## config.mk

```make
export PLATFORM = ihp-sg13g2
export DESIGN_NAME = pc_sequencer
export DESIGN_NICKNAME = d
export VERILOG_FILES = /design/src/rtl/pc_sequencer.sv
export SDC_FILE = /design/constraint.sdc
export NUM_CORES = 1
export LEC_CHECK = 0
export ABC_AREA = 1
export BUFFER_PORTS_ARGS = -buffer_cell sg13g2_buf_2
export CORE_ASPECT_RATIO = 0.7
export CORE_UTILIZATION = 35
export CTS_BUF_LIST = sg13g2_buf_8
export DETAILED_ROUTE_END_ITERATION = 7
export SYNTH_ARGS = -nofsm -noshare
export SYNTH_HDL_FRONTEND = slang
export SYNTH_SLANG_ARGS = --single-unit
```

## constraint.sdc

```tcl
create_clock -name clk_i -period 2.4 [get_ports clk_i]
set_input_delay 0.12 -clock clk_i [delete_from_list [all_inputs] [get_ports clk_i]]
set_output_delay 0.12 -clock clk_i [all_outputs]
set_load 0.01 [all_outputs]
```

## src/rtl/pc_sequencer.sv

```systemverilog
// pc_sequencer: registered program counter for the KT8 core.
// Advances the PC once per enabled cycle (sequential step, relative jumps,
// conditional skips, register-indirect jump, call/return through an internal
// return-address stack). A CALLR on a full stack or a RET on an empty stack
// sets a sticky flag and halts the unit until reset.
//
// Handshake: there is no valid/ready pair here; step_i is a plain qualifier.
// instruction_i and r_value_i are sampled only at a rising edge where
// step_i=1 and the unit is in RUN, and the outcome is visible on the outputs
// from the following cycle.
module pc_sequencer #(
  parameter int PC_WIDTH    = 8,
  parameter int DATA_WIDTH  = 8,
  parameter int STACK_DEPTH = 4,
  parameter int RESET_PC    = 0,
  localparam int DEPTH_W    = $clog2(STACK_DEPTH + 1)
) (
  input  logic                  clk_i,
  input  logic                  rst_i,
  input  logic                  step_i,
  input  logic [7:0]            instruction_i,
  input  logic [DATA_WIDTH-1:0] r_value_i,
  output logic [PC_WIDTH-1:0]   pc_o,
  output logic [DEPTH_W-1:0]    stack_depth_o,
  output logic                  overflow_o,
  output logic                  underflow_o,
  output logic                  halted_o,
  output logic                  state_dbg_o    // 1 while in HALT
);

  localparam int IDX_W = (STACK_DEPTH > 1) ? $clog2(STACK_DEPTH) : 1;

  typedef enum logic {
    RUN  = 1'b0,
    HALT = 1'b1
  } state_t;

  state_t                state_q, state_d;
  logic [PC_WIDTH-1:0]   pc_q, pc_d;
  logic [DEPTH_W-1:0]    depth_q, depth_d;
  logic                  ovf_q, ovf_d;
  logic                  unf_q, unf_d;
  logic                  push_en;

  logic [PC_WIDTH-1:0]   stack_mem [STACK_DEPTH];
  logic [IDX_W-1:0]      push_idx;
  logic [IDX_W-1:0]      pop_idx;
  logic [DEPTH_W-1:0]    depth_m1;

  logic [PC_WIDTH-1:0]   r_as_pc;
  logic [PC_WIDTH-1:0]   d_ext;
  logic [PC_WIDTH-1:0]   pc_inc;

  // R register value as a PC: zero-extend when narrower, truncate otherwise.
  generate
    if (DATA_WIDTH < PC_WIDTH) begin : g_r_zext
      assign r_as_pc = {{(PC_WIDTH - DATA_WIDTH){1'b0}}, r_value_i};
    end else begin : g_r_trunc
      assign r_as_pc = r_value_i[PC_WIDTH-1:0];
    end
  endgenerate

  assign d_ext    = PC_WIDTH'(instruction_i[3:0]);
  assign pc_inc   = pc_q + PC_WIDTH'(1);
  assign depth_m1 = depth_q - DEPTH_W'(1);
  assign push_idx = depth_q[IDX_W-1:0];
  assign pop_idx  = depth_m1[IDX_W-1:0];

  // Next-state decode: all registers hold unless RUN and step_i.
  always_comb begin
    state_d = state_q;
    pc_d    = pc_q;
    depth_d = depth_q;
    ovf_d   = ovf_q;
    unf_d   = unf_q;
    push_en = 1'b0;
    if (state_q == RUN && step_i) begin
      casez (instruction_i)
        8'b1100_????: pc_d = pc_q + d_ext;
        8'b1101_????: pc_d = pc_q - d_ext;
        8'hE0: pc_d = (r_value_i == '0) ? pc_q + PC_WIDTH'(2) : pc_inc;
        8'hE1: pc_d = (r_value_i != '0) ? pc_q + PC_WIDTH'(2) : pc_inc;
        8'hE2: pc_d = r_as_pc;
        8'hE3: begin
          if (depth_q == DEPTH_W'(STACK_DEPTH)) begin
            ovf_d   = 1'b1;
            state_d = HALT;
          end else begin
            push_en = 1'b1;
            depth_d = depth_q + DEPTH_W'(1);
            pc_d    = r_as_pc;
          end
        end
        8'hE4: begin
          if (depth_q == '0) begin
            unf_d   = 1'b1;
            state_d = HALT;
          end else begin
            depth_d = depth_m1;
            pc_d    = stack_mem[pop_idx];
          end
        end
        default: pc_d = pc_inc;
      endcase
    end
  end

  // State, PC, depth and sticky flags; reset dominates.
  always_ff @(posedge clk_i) begin
    if (rst_i) begin
      state_q <= RUN;
      pc_q    <= PC_WIDTH'(RESET_PC);
      depth_q <= '0;
      ovf_q   <= 1'b0;
      unf_q   <= 1'b0;
    end else begin
      state_q <= state_d;
      pc_q    <= pc_d;
      depth_q <= depth_d;
      ovf_q   <= ovf_d;
      unf_q   <= unf_d;
    end
  end

  // Return-address storage; contents are don't-care after reset.
  always_ff @(posedge clk_i) begin
    if (push_en && !rst_i) begin
      stack_mem[push_idx] <= pc_inc;
    end
  end

  assign pc_o          = pc_q;
  assign stack_depth_o = depth_q;
  assign overflow_o    = ovf_q;
  assign underflow_o   = unf_q;
  assign halted_o      = ovf_q | unf_q;
  assign state_dbg_o   = (state_q == HALT);

endmodule

```

# After elaboration in Yosys (flattened, before gate mapping)
# Memories as Yosys holds them, arrays and structs flattened.
# Cells that the tools add are included.
[totals]
ff_bits = 14
mem_bits_rw = 32
input_bits = 19
out_inout_bits = 15
mem_count = 1
[op_classes]
add_sub_neg = 6
eq_ne = 12
n_mux = 16
bitwise = 2
reduce_logical = 12
[mem_list]
columns = ["memory", "words", "word_bits", "rd", "rd_ports_with_merged_regs", "wr", "line", "rtl"]
rows = [
  ["stack_mem", 4, 8, 1, 0, 1, "45", "logic [PC_WIDTH-1:0] stack_mem [STACK_DEPTH];"],
]
[ops]
columns = ["operator", "count"]
rows = [
  ["$pmux W8 S7", 1],
  ["$eq A8 B8 Y1 const B", 5],
  ["$mux W8", 4],
  ["$reduce_and A3 Y1", 3],
  ["$add A8 B1 Y8 const B", 1],
  ["$add A8 B2 Y8 const B", 1],
  ["$add A8 B4 Y8", 1],
  ["$eq A4 B4 Y1 const B", 2],
  ["$logic_not A8 Y1", 1],
  ["$ne A2 B2 Y1 const B", 4],
  ["$reduce_and A4 Y1", 2],
  ["$reduce_bool A8 Y1", 1],
  ["$sub A8 B4 Y8", 1],
  ["$mux W1", 7],
  ["$mux W3", 2],
  ["$pmux W3 S2", 1],
  ["$add A3 B1 Y3 const B", 1],
  ["$eq A3 B3 Y1 const B", 1],
  ["$logic_not A3 Y1", 1],
  ["$sub A3 B1 Y3 const B", 1],
  ["$logic_and A1 B1 Y1", 2],
  ["$pmux W1 S2", 1],
  ["$reduce_bool A2 Y1", 1],
  ["$logic_not A1 Y1", 1],
  ["2 further kinds", 2],
]

# Logic depth before layout (Yosys ltp)
# Gate-level depths: netlist (run 1).
[depth]
depth_word = 7
ltp_mapped = 16

# Worst setup path after synthesis (run 1)
# No wires, ideal clock.
[synth_path]
path_type = "input -> register"
start = "in instruction_i[5]"
end = "reg pc_q[7], in the netlist pc_o[7]"
setup_time_ns = 0.124
t_arrival_ns = 1.249
required_ns = 2.276
path_slack_ns = 1.027
stages = 13
path_buffers = 0
path_cell_list = "inv_4 -> nor2b_2 -> nand2_2 -> nand2_2 -> xnor2_1 -> xnor2_1 -> o21ai_1 -> nand2_2 -> nand3_1 -> nand4_1 -> nand3_1 -> nand3_1 -> a21oi_1"
[synth_via]
elab_chain_len = 3
word_cells_on_any_way = 11
[synth_lines]
columns = ["item", "line", "rtl"]
rows = [
  ["from (decl)", "21", "input logic [7:0] instruction_i,"],
  ["$eq A8 B8 Y1", "78", "casez (instruction_i)"],
  ["$ne A2 B2 Y1 (no line)", "-", ""],
  ["$reduce_and A3 Y1 (no line)", "-", ""],
  ["to (signal assigned)", "112", "pc_q <= PC_WIDTH'(RESET_PC);"],
  ["to (signal assigned)", "118", "pc_q <= pc_d;"],
  ["to (decl)", "39", "logic [PC_WIDTH-1:0] pc_q, pc_d;"],
]
# Several ways; a longest one is shown, not always the timed one.
# A chain may end at the register's enable or synchronous reset.

# Worst setup path in the final report (run 1)
[layout_path]
start = "reg pc_q[1], in the netlist pc_o[1]"
end = "reg pc_q[5], in the netlist pc_o[5]"
[layout_via]
elab_chain_len = 3
word_cells_on_any_way = 7
[layout_lines]
columns = ["item", "line"]
rows = [
  ["$add A8 B1 Y8 or $add A8 B2 Y8 (tied branches)", "64, 81, 82"],
  ["$mux W8, on equally long branches", "82, 81"],
  ["$pmux W8 S7 (*)", "78"],
]
# Every way passes the cells marked *; elsewhere a longest branch is shown, timed or not.

==> results of run 1 <==
worst reg2reg max path: stages (launching register included):
cell and delay, ns:
dfrbpq_1 0.26, nand2_1 0.13, nor2_1 0.16, nand2_1 0.11, xnor2_1 0.13, a21oi_1 0.26, nand2b_1 0.14, nand3_1 0.09
a21oi_1 0.09, a221oi_1 0.08
cell type report:
class | instances | area [um^2]
flip-flops and latches | 46 | 2250
repair buffers | 53 | 445
tie cells | 46 | 334
multi-input cells | 264 | 2500
clock buffers | 9 | 212
fillers | 904 | 8100
clock inverters | 2 | 10.9
inverters | 35 | 198
state kept, by name, summed over array words and instances, names as in the netlist:
signal,cells
overflow_o,1
pc_o,8
stack_depth_o,3
stack_mem,32
state_dbg_o,1
underflow_o,1
report_power, final:
group          internal [mW]  switching (mW)
logic                 0.0564          0.0984
clock network          0.278           0.193
registers               1.05          0.0117
metrics by stage:
step	worst slack (ns)	instance area, um^2
2_1_floorplan	1.03	5390
4_1_cts	0.813	5950
3_3_place_gp	0.735	5730
5_1_grt	0.675	5950
3_5_place_dp	0.720	5730
6_report	0.824	5950
logic make-up after synthesis:
kind of cell,share of synthesized area [%]
and+or+nand+nor,23.8
AOI/OAI and AO/OA,20.5
DFF,44.5
buffers and inverters,5.91
xor gates and xnor gates,5.16
other,0.143
cells in the final DEF, fill, tap and decap left out, types with 3 or more instances in the layout:
cell type	Yosys	layout
a21o_1	3	3
a21oi_1	22	22
a221oi_1	7	7
a22oi_1	23	23
buf_1	6	20
buf_2	0	33
buf_8	0	9
dfrbpq_1	46	46
inv_1	33	35
nand2_1	71	71
nand2_2	10	10
nand2b_1	9	9
nand3_1	20	20
nor2_1	15	15
nor2b_1	3	3
nor4_1	3	3
o21ai_1	46	46
tiehi	1	46
xnor2_1	15	15
xor2_1	3	3
per-layer routing:
| metal | vias up | global-route usage, % |
|---|---|---|
| Metal1 | 1406 | - |
| Metal2 | 1203 | 12.5 |
| Metal3 | 27 | 11.3 |
| Metal4 | 0 | 0 |
| Metal5 | - | 0 |
cells in the mapped netlist (all sizes together) (2+ instances only):
master,count,area [um^2]
nand2b,9,81.6
dfrbpq,46,2250
a21o,3,38.1
xnor2,15,218
nor3,4,50.8
nand3,20,181
nand2,81,624
nor2b,4,39.9
nand4,2,21.8
nor2,16,120
inv,35,198
a21oi,24,229
o21ai,46,417
buf,10,102
nor4,4,54.4
a22oi,23,250
xor2,3,43.5
a221oi,7,102
and2,2,18.1
worst max path at each step:
stage | to | slack (ns) | depth (start not counted)
floorplan | pc_o[7] | 1.03 | 13
global placement | pc_o[5] | 0.73 | 12
detailed placement | pc_o[3] | 0.72 | 12
CTS | pc_o[5] | 0.81 | 9
global route | pc_o[6] | 0.67 | 9
finish | pc_o[5] | 0.82 | 9
==> results.toml, run 1 <==
[synth]
syn-cell-area_um2 = 5060
synth_cell_types = 30
netlist_instances = 356
synth-main-ff-cell = "dfrbpq_1"
ys_seq_area_share_pct = 44.5
avgSynthCellArea_um2 = 14.2
ys_ff_latch = 46
synth-warning-count = 1

[floorplanning]
ios = 34
fp-row-count = 26
die_w_um = 179
dieArea_um2 = 24200
start_util_pct = 36.0
die_h_um = 136
tap_cells = 0
core-area_um2 = 14100

[clocking]
cts_hold_buf = 0
clk_latency_ns = 0.17
cts.clk_slew.worst_paths_ns = 0.03
ctsResizeCount = 0
clockRootBuffer = "buf_8"
cts_tree = "built"
cts_buffer_depth = 2
clock-sinks = 46
cts_max_level = 3
numCtsBuffers = 9
cts_setup_buffers = 0

[route]
avgRoutedWirePerCell_um = 22.9
route.metal3.wl_mm = 5.40
viasPerCell = 5.79
firstDrtPassIters = 4
routed_wl_mm = 10.4
dr.max_layer_used = "Metal4"
drcViolationCount = 0
ant_nets = 0
vias = 2636
wl_metal4_um = 107
drt_iter0_markers = 149
drt-metal2-wl_mm = 4.91

[global_route]
grt_pass1_wl_mm = 16.4
grt_start_max_net_pins = 9
overflow = 0
antenna_found_initial = 0
grt_pass1_vias = 2747
grt_util_all_layers_pct = 5.93

[critical_path]
cp_slowest_stage_delay_ns = 0.26
worstSetupPathType = "reg2reg"
critPathSlowestCell = "dfrbpq_1"
startpoint = "pc_o[1]"
cp.arrival_ns = 1.62
r2r-end = "pc_o[5]"
crit_path_end_kind = "flop"
start_kind = "flop"
reg2reg_from = "pc_o[1]"
path_buf_inv = 0
required_ns = 2.44
path_max_fanout = 6
crit_family = "simple AND/OR/NAND/NOR gates"
r2r_slack_ns = 0.82
path_cells = "nand2_1, nor2_1, nand2_1, xnor2_1, a21oi_1, nand2b_1, nand3_1, a21oi_1, a221oi_1"
ff2ff_path_depth = 9

[sta]
tightest_slew_ns = 0.390
setup_viol = 0
slew_headroom_pct = 84.5
fmax_ghz = 0.635
period_minus_slack_ns = 1.58
hold_viol = 0
drv_fanout = 0
period_share_pct = 65.7
slew_viol_final = 0
fin_worst_skew_ns = 0.00421
tns_ns = 0
grt_setup_unrepaired = "false"
hold_ws_ns = 0.115

[power]
vdd_drop_max_v = 0.00460
power.density_nw_per_um2 = 284
p_leak_nw = 524
p_total_mw = 1.69

[worst_hold_path]
min_from = "rst_i"
min_path_type = "in2reg"
whs_path_depth = 2
min_to = "overflow_o"

[finish]
insertedDiodeCount = 0
final_nets = 474
final_core_util_pct = 42.4
drive_gt1_share_pct = 13.4
area_growth_pct = 17.6
fin_cells = 455

[place]
place_congestion = 0.500
dp.cells = 444
portBuffers = 33
hpwl_mm = 8.54

[run_status]
status = "completed"

[flow_run]
cap_violations = 0
Note: power is estimated with default switching activity, not from simulation.
==> run 2, diff against run 1 <==
- clock period: 2.4 -> 1.4 ns (I/O delays scaled with it)
==> results.toml, run 2 (same netlist as run 1, synthesis figures left out) <==
[clocking]
cts_setup_buffers = 0
clock-sinks = 46
numCtsBuffers = 9
clk_latency_ns = 0.18
cts_max_level = 3
cts_buffer_depth = 2
cts.clk_slew.worst_paths_ns = 0.03
clockRootBuffer = "buf_8"
cts_tree = "built"
cts_hold_buf = 0
ctsResizeCount = 0

[finish]
multiInputGateArea_um2 = 2520
final_nets = 512
insertedDiodeCount = 0
final_common_cell = "nand2_1"
drive_gt1_share_pct = 16.2
num-fill-cells = 888
final_core_util_pct = 45.0
fin_cells = 493
area_growth_pct = 25.0
regMostFlops = "stack_mem"
final_cell_mix = "69 x nand2_1, 46 x o21ai_1, 46 x tiehi, 45 x dfrbpq_1, 45 x buf_1"
seq_area_um2 = 2260
largest_register_ffs = 32
fin_area_um2 = 6330

[sta]
fin_worst_skew_ns = 0.00409
tightest_slew_ns = 0.316
hold_viol = 0
grt_setup_unrepaired = "true"
fmax_ghz = 0.778
slew_viol_final = 0
tns_ns = 0
period_minus_slack_ns = 1.29
setup_viol = 0
slew_headroom_pct = 87.4
period_share_pct = 91.8
drv_fanout = 0

[floorplanning]
start_util_pct = 36.0
fp-row-count = 26
die_w_um = 179
core-area_um2 = 14100
tap_cells = 0
ios = 34
dieArea_um2 = 24200
die_h_um = 136

[place]
placed_cell_area_um2 = 6080
hpwl_mm = 8.88
dp.cells = 482
place_congestion = 0.505
portBuffers = 33

[route]
avgRoutedWirePerCell_um = 22.1
drcViolationCount = 0
viasPerCell = 5.64
firstDrtPassIters = 4
vias = 2779
ant_nets = 0
drt_iter0_markers = 121
routed_wl_mm = 10.9

[critical_path]
cp.arrival_ns = 1.34
path_max_fanout = 4
crit_path_end_kind = "flop"
start_kind = "flop"
required_ns = 1.45
worstSetupPathType = "reg2reg"

[worst_hold_path]
min_path_type = "in2reg"

[global_route]
antenna_found_initial = 0
grt_pass1_wl_mm = 17.2
overflow = 0
grt_util_all_layers_pct = 6.33
grt_start_max_net_pins = 9
grt_pass1_vias = 2855

[power]
p_total_mw = 2.95
p_leak_nw = 504
vdd_drop_max_v = 0.0112
power.density_nw_per_um2 = 467

[flow_run]
cap_violations = 0

[run_status]
status = "completed"
-- run 2: cell types whose count changed in the layout (fill, tap and decap cells not counted), moves of 2 or more --
cell,previous run,this run
nand2_2,10,12
buf_1,20,45
buf_4,0,7
nand2_1,71,69
buf_2,33,38
-- run 2: final cells by class --
type                       count  area share (%)
clock inverter                 2           0.172
clock buffer                   9            3.36
timing repair buffer          91            12.6
multi-input combinational    264            39.8
tie                           46            5.28
inverter                      35            3.15
sequential                    46            35.6
-- run 2: report_power, final --
part / total, mW / internal, mW / switching (mW)
Sequential: 1.82 / 1.81 / 0.0161
Clock: 0.836 / 0.477 / 0.358
Combinational: 0.293 / 0.114 / 0.180
-- run 2: final timing paths --
check	startpoint	end	slack, ns	cells past startpoint
max	pc_o[2]	pc_o[7]	0.11	9
min	rst_i	underflow_o	0.05	2
max reg2reg	pc_o[2]	pc_o[7]	0.11	9
min reg2reg	stack_mem[0][2]	stack_mem[0][2]	0.29	2
-- run 2: per-layer routing --
layer / up-vias / share of wire [%] / global-route usage [%] / wire length (um)
Metal5: - / 0 / 0 / 0
Metal4: 0 / 1.9 / 0 / 207
Metal3: 49 / 53 / 12.1 / 5740
Metal2: 1250 / 45 / 13.2 / 4930
Metal1: 1480 / - / - / -
-- run 2: critical path: stages, from the launching register on --
cell      delay [ns]
dfrbpq_1        0.23
inv_1           0.09
xnor2_1         0.12
o21ai_1         0.18
nand2_2         0.08
nand3_1         0.07
nand4_1         0.14
nand3_1         0.07
nand3_1         0.09
a21oi_1         0.08
-- run 2: metrics by stage --
step	setup WS [ns]	hold slack, ns
floorplan	0.0768	0.221
global placement	-0.0297	0.230
detailed placement	-0.0750	0.227
CTS	0.0182	0.0299
global route	-0.0157	0.0206
finish	0.115	0.0462
==> run 3, diff against run 2 <==
- CTS_CLUSTER_SIZE: not set -> 7
- SETUP_SLACK_MARGIN: not set -> 0.4
==> results.toml, run 3 (same netlist as run 1, synthesis figures left out) <==
[route]
dr.max_layer_used = "Metal4"
drt_iter0_markers = 153
vias = 2956
viasPerCell = 5.59
firstDrtPassIters = 4
avgRoutedWirePerCell_um = 21.8
routed_wl_mm = 11.5
route.metal3.wl_mm = 5.76
wl_metal4_um = 311
drcViolationCount = 0
drt-metal2-wl_mm = 5.46
ant_nets = 0

[clocking]
cts_tree = "built"
numCtsBuffers = 9
cts.clk_slew.worst_paths_ns = 0.03
cts_max_level = 3
clock-sinks = 46
cts_hold_buf = 0
clockRootBuffer = "buf_8"
cts_buffer_depth = 2
clk_latency_ns = 0.17

[critical_path]
ff2ff_path_depth = 11
path_max_fanout = 4
cp.arrival_ns = 1.36
start_kind = "primary input"
startpoint = "instruction_i[5]"
reg2reg_from = "pc_o[1]"
worstSetupPathType = "in2reg"
crit_path_end_kind = "flop"
required_ns = 1.45

[floorplanning]
fp-row-count = 26
die_w_um = 179
start_util_pct = 36.0
dieArea_um2 = 24200
core-area_um2 = 14100
die_h_um = 136
tap_cells = 0
ios = 34

[sta]
period_minus_slack_ns = 1.31
drv_fanout = 0
grt_setup_unrepaired = "true"
tns_ns = 0
setup_viol = 0
tightest_slew_ns = 0.195
fmax_ghz = 0.765
slew_viol_final = 0
period_share_pct = 93.3
hold_viol = 0
fin_worst_skew_ns = 0.00263
fin_ws_ns = 0.0933
slew_headroom_pct = 92.2

[place]
place_ws_ns = -0.0885
hpwl_mm = 8.88
place_congestion = 0.498
portBuffers = 33

[global_route]
antenna_found_initial = 0
overflow = 0
grt_start_max_net_pins = 9
grt_util_all_layers_pct = 6.59
grt_pass1_wl_mm = 18.1
grt_pass1_vias = 3025

[worst_hold_path]
min_path_type = "in2reg"
min_from = "rst_i"
whs_path_depth = 2

[finish]
final_cell_mix = "66 x nand2_1, 64 x buf_1, 46 x o21ai_1, 46 x buf_2, 46 x tiehi"
insertedDiodeCount = 0
final_nets = 548
regMostFlops = "stack_mem"
final_common_cell = "nand2_1"
num-fill-cells = 850
area_growth_pct = 35.1
drive_gt1_share_pct = 21.6
largest_register_ffs = 32

[power]
power.density_nw_per_um2 = 435
p_leak_nw = 487
vdd_drop_max_v = 0.0157

[flow_run]
cap_violations = 0

[run_status]
status = "completed"
-- run 3: changes by cell type in the layout (fill, tap and decap cells not counted), sizes merged --
cell,change
buf,+36
-- run 3: layout make-up --
cell class | instances | area, um^2 | area share (%)
Tie cell | 46 | 334 | 4.88
Clock inverter | 2 | 10.9 | 0.159
Timing Repair Buffer | 127 | 1250 | 18.3
Sequential cell | 46 | 2260 | 33.1
Multi-Input combinational cell | 264 | 2560 | 37.4
Inverter | 35 | 214 | 3.13
Clock buffer | 9 | 212 | 3.10
-- run 3: per-stage QoR --
step	instance area (um^2)	std cells	hold slack (ns)	util (%)	power (mW)
5_1_grt	6840	529	0.0432	48.7	3.09
2_1_floorplan	5400	401	0.221	-	2.02
3_3_place_gp	6090	481	0.230	43.3	2.12
3_5_place_dp	6090	481	0.226	43.3	2.13
6_report	6840	529	0.0532	48.7	2.98
4_1_cts	6750	524	0.0347	48.0	2.98
-- run 3: power by group --
part	internal (mW)	switching [mW]	total (mW)
combinational	0.137	0.191	0.328
clock	0.477	0.347	0.825
sequential	1.81	0.0148	1.82
total	2.42	0.553	2.98
-- run 3: final timing paths --
check | to | slack (ns)
setup / recovery | pc_o[7] | 0.09
hold / removal | stack_depth_o[2] | 0.05
setup reg to reg | pc_o[7] | 0.10
hold reg to reg | stack_mem[0][2] | 0.29
-- run 3: worst max-delay path: stages --
cell and delay (ns):
buf_16 0.06, inv_8 0.02, nor2b_2 0.10, nand2_2 0.08, nand2_2 0.05, xnor2_1 0.12, xnor2_1 0.11, o21ai_1 0.19
nand2_2 0.09, nand3_1 0.08, nand4_1 0.13, nand3_1 0.07, nand3_1 0.11, a21oi_2 0.08
-- run 3: repair_timing --
action | 4_1_cts | 5_1_grt
hold endpoints to repair | 0 | 0
pin swaps | 25 | 13
setup buffers | 32 | 5
setup endpoints to repair | 43 | 46
gates cloned | 0 | 0
resized for setup | 41 | 9
-- run 3: metal layers --
layer	vias up	global-route usage, %
Metal5	-	0
Metal4	0	0
Metal3	66	12.2
Metal2	1331	14.4
Metal1	1559	-
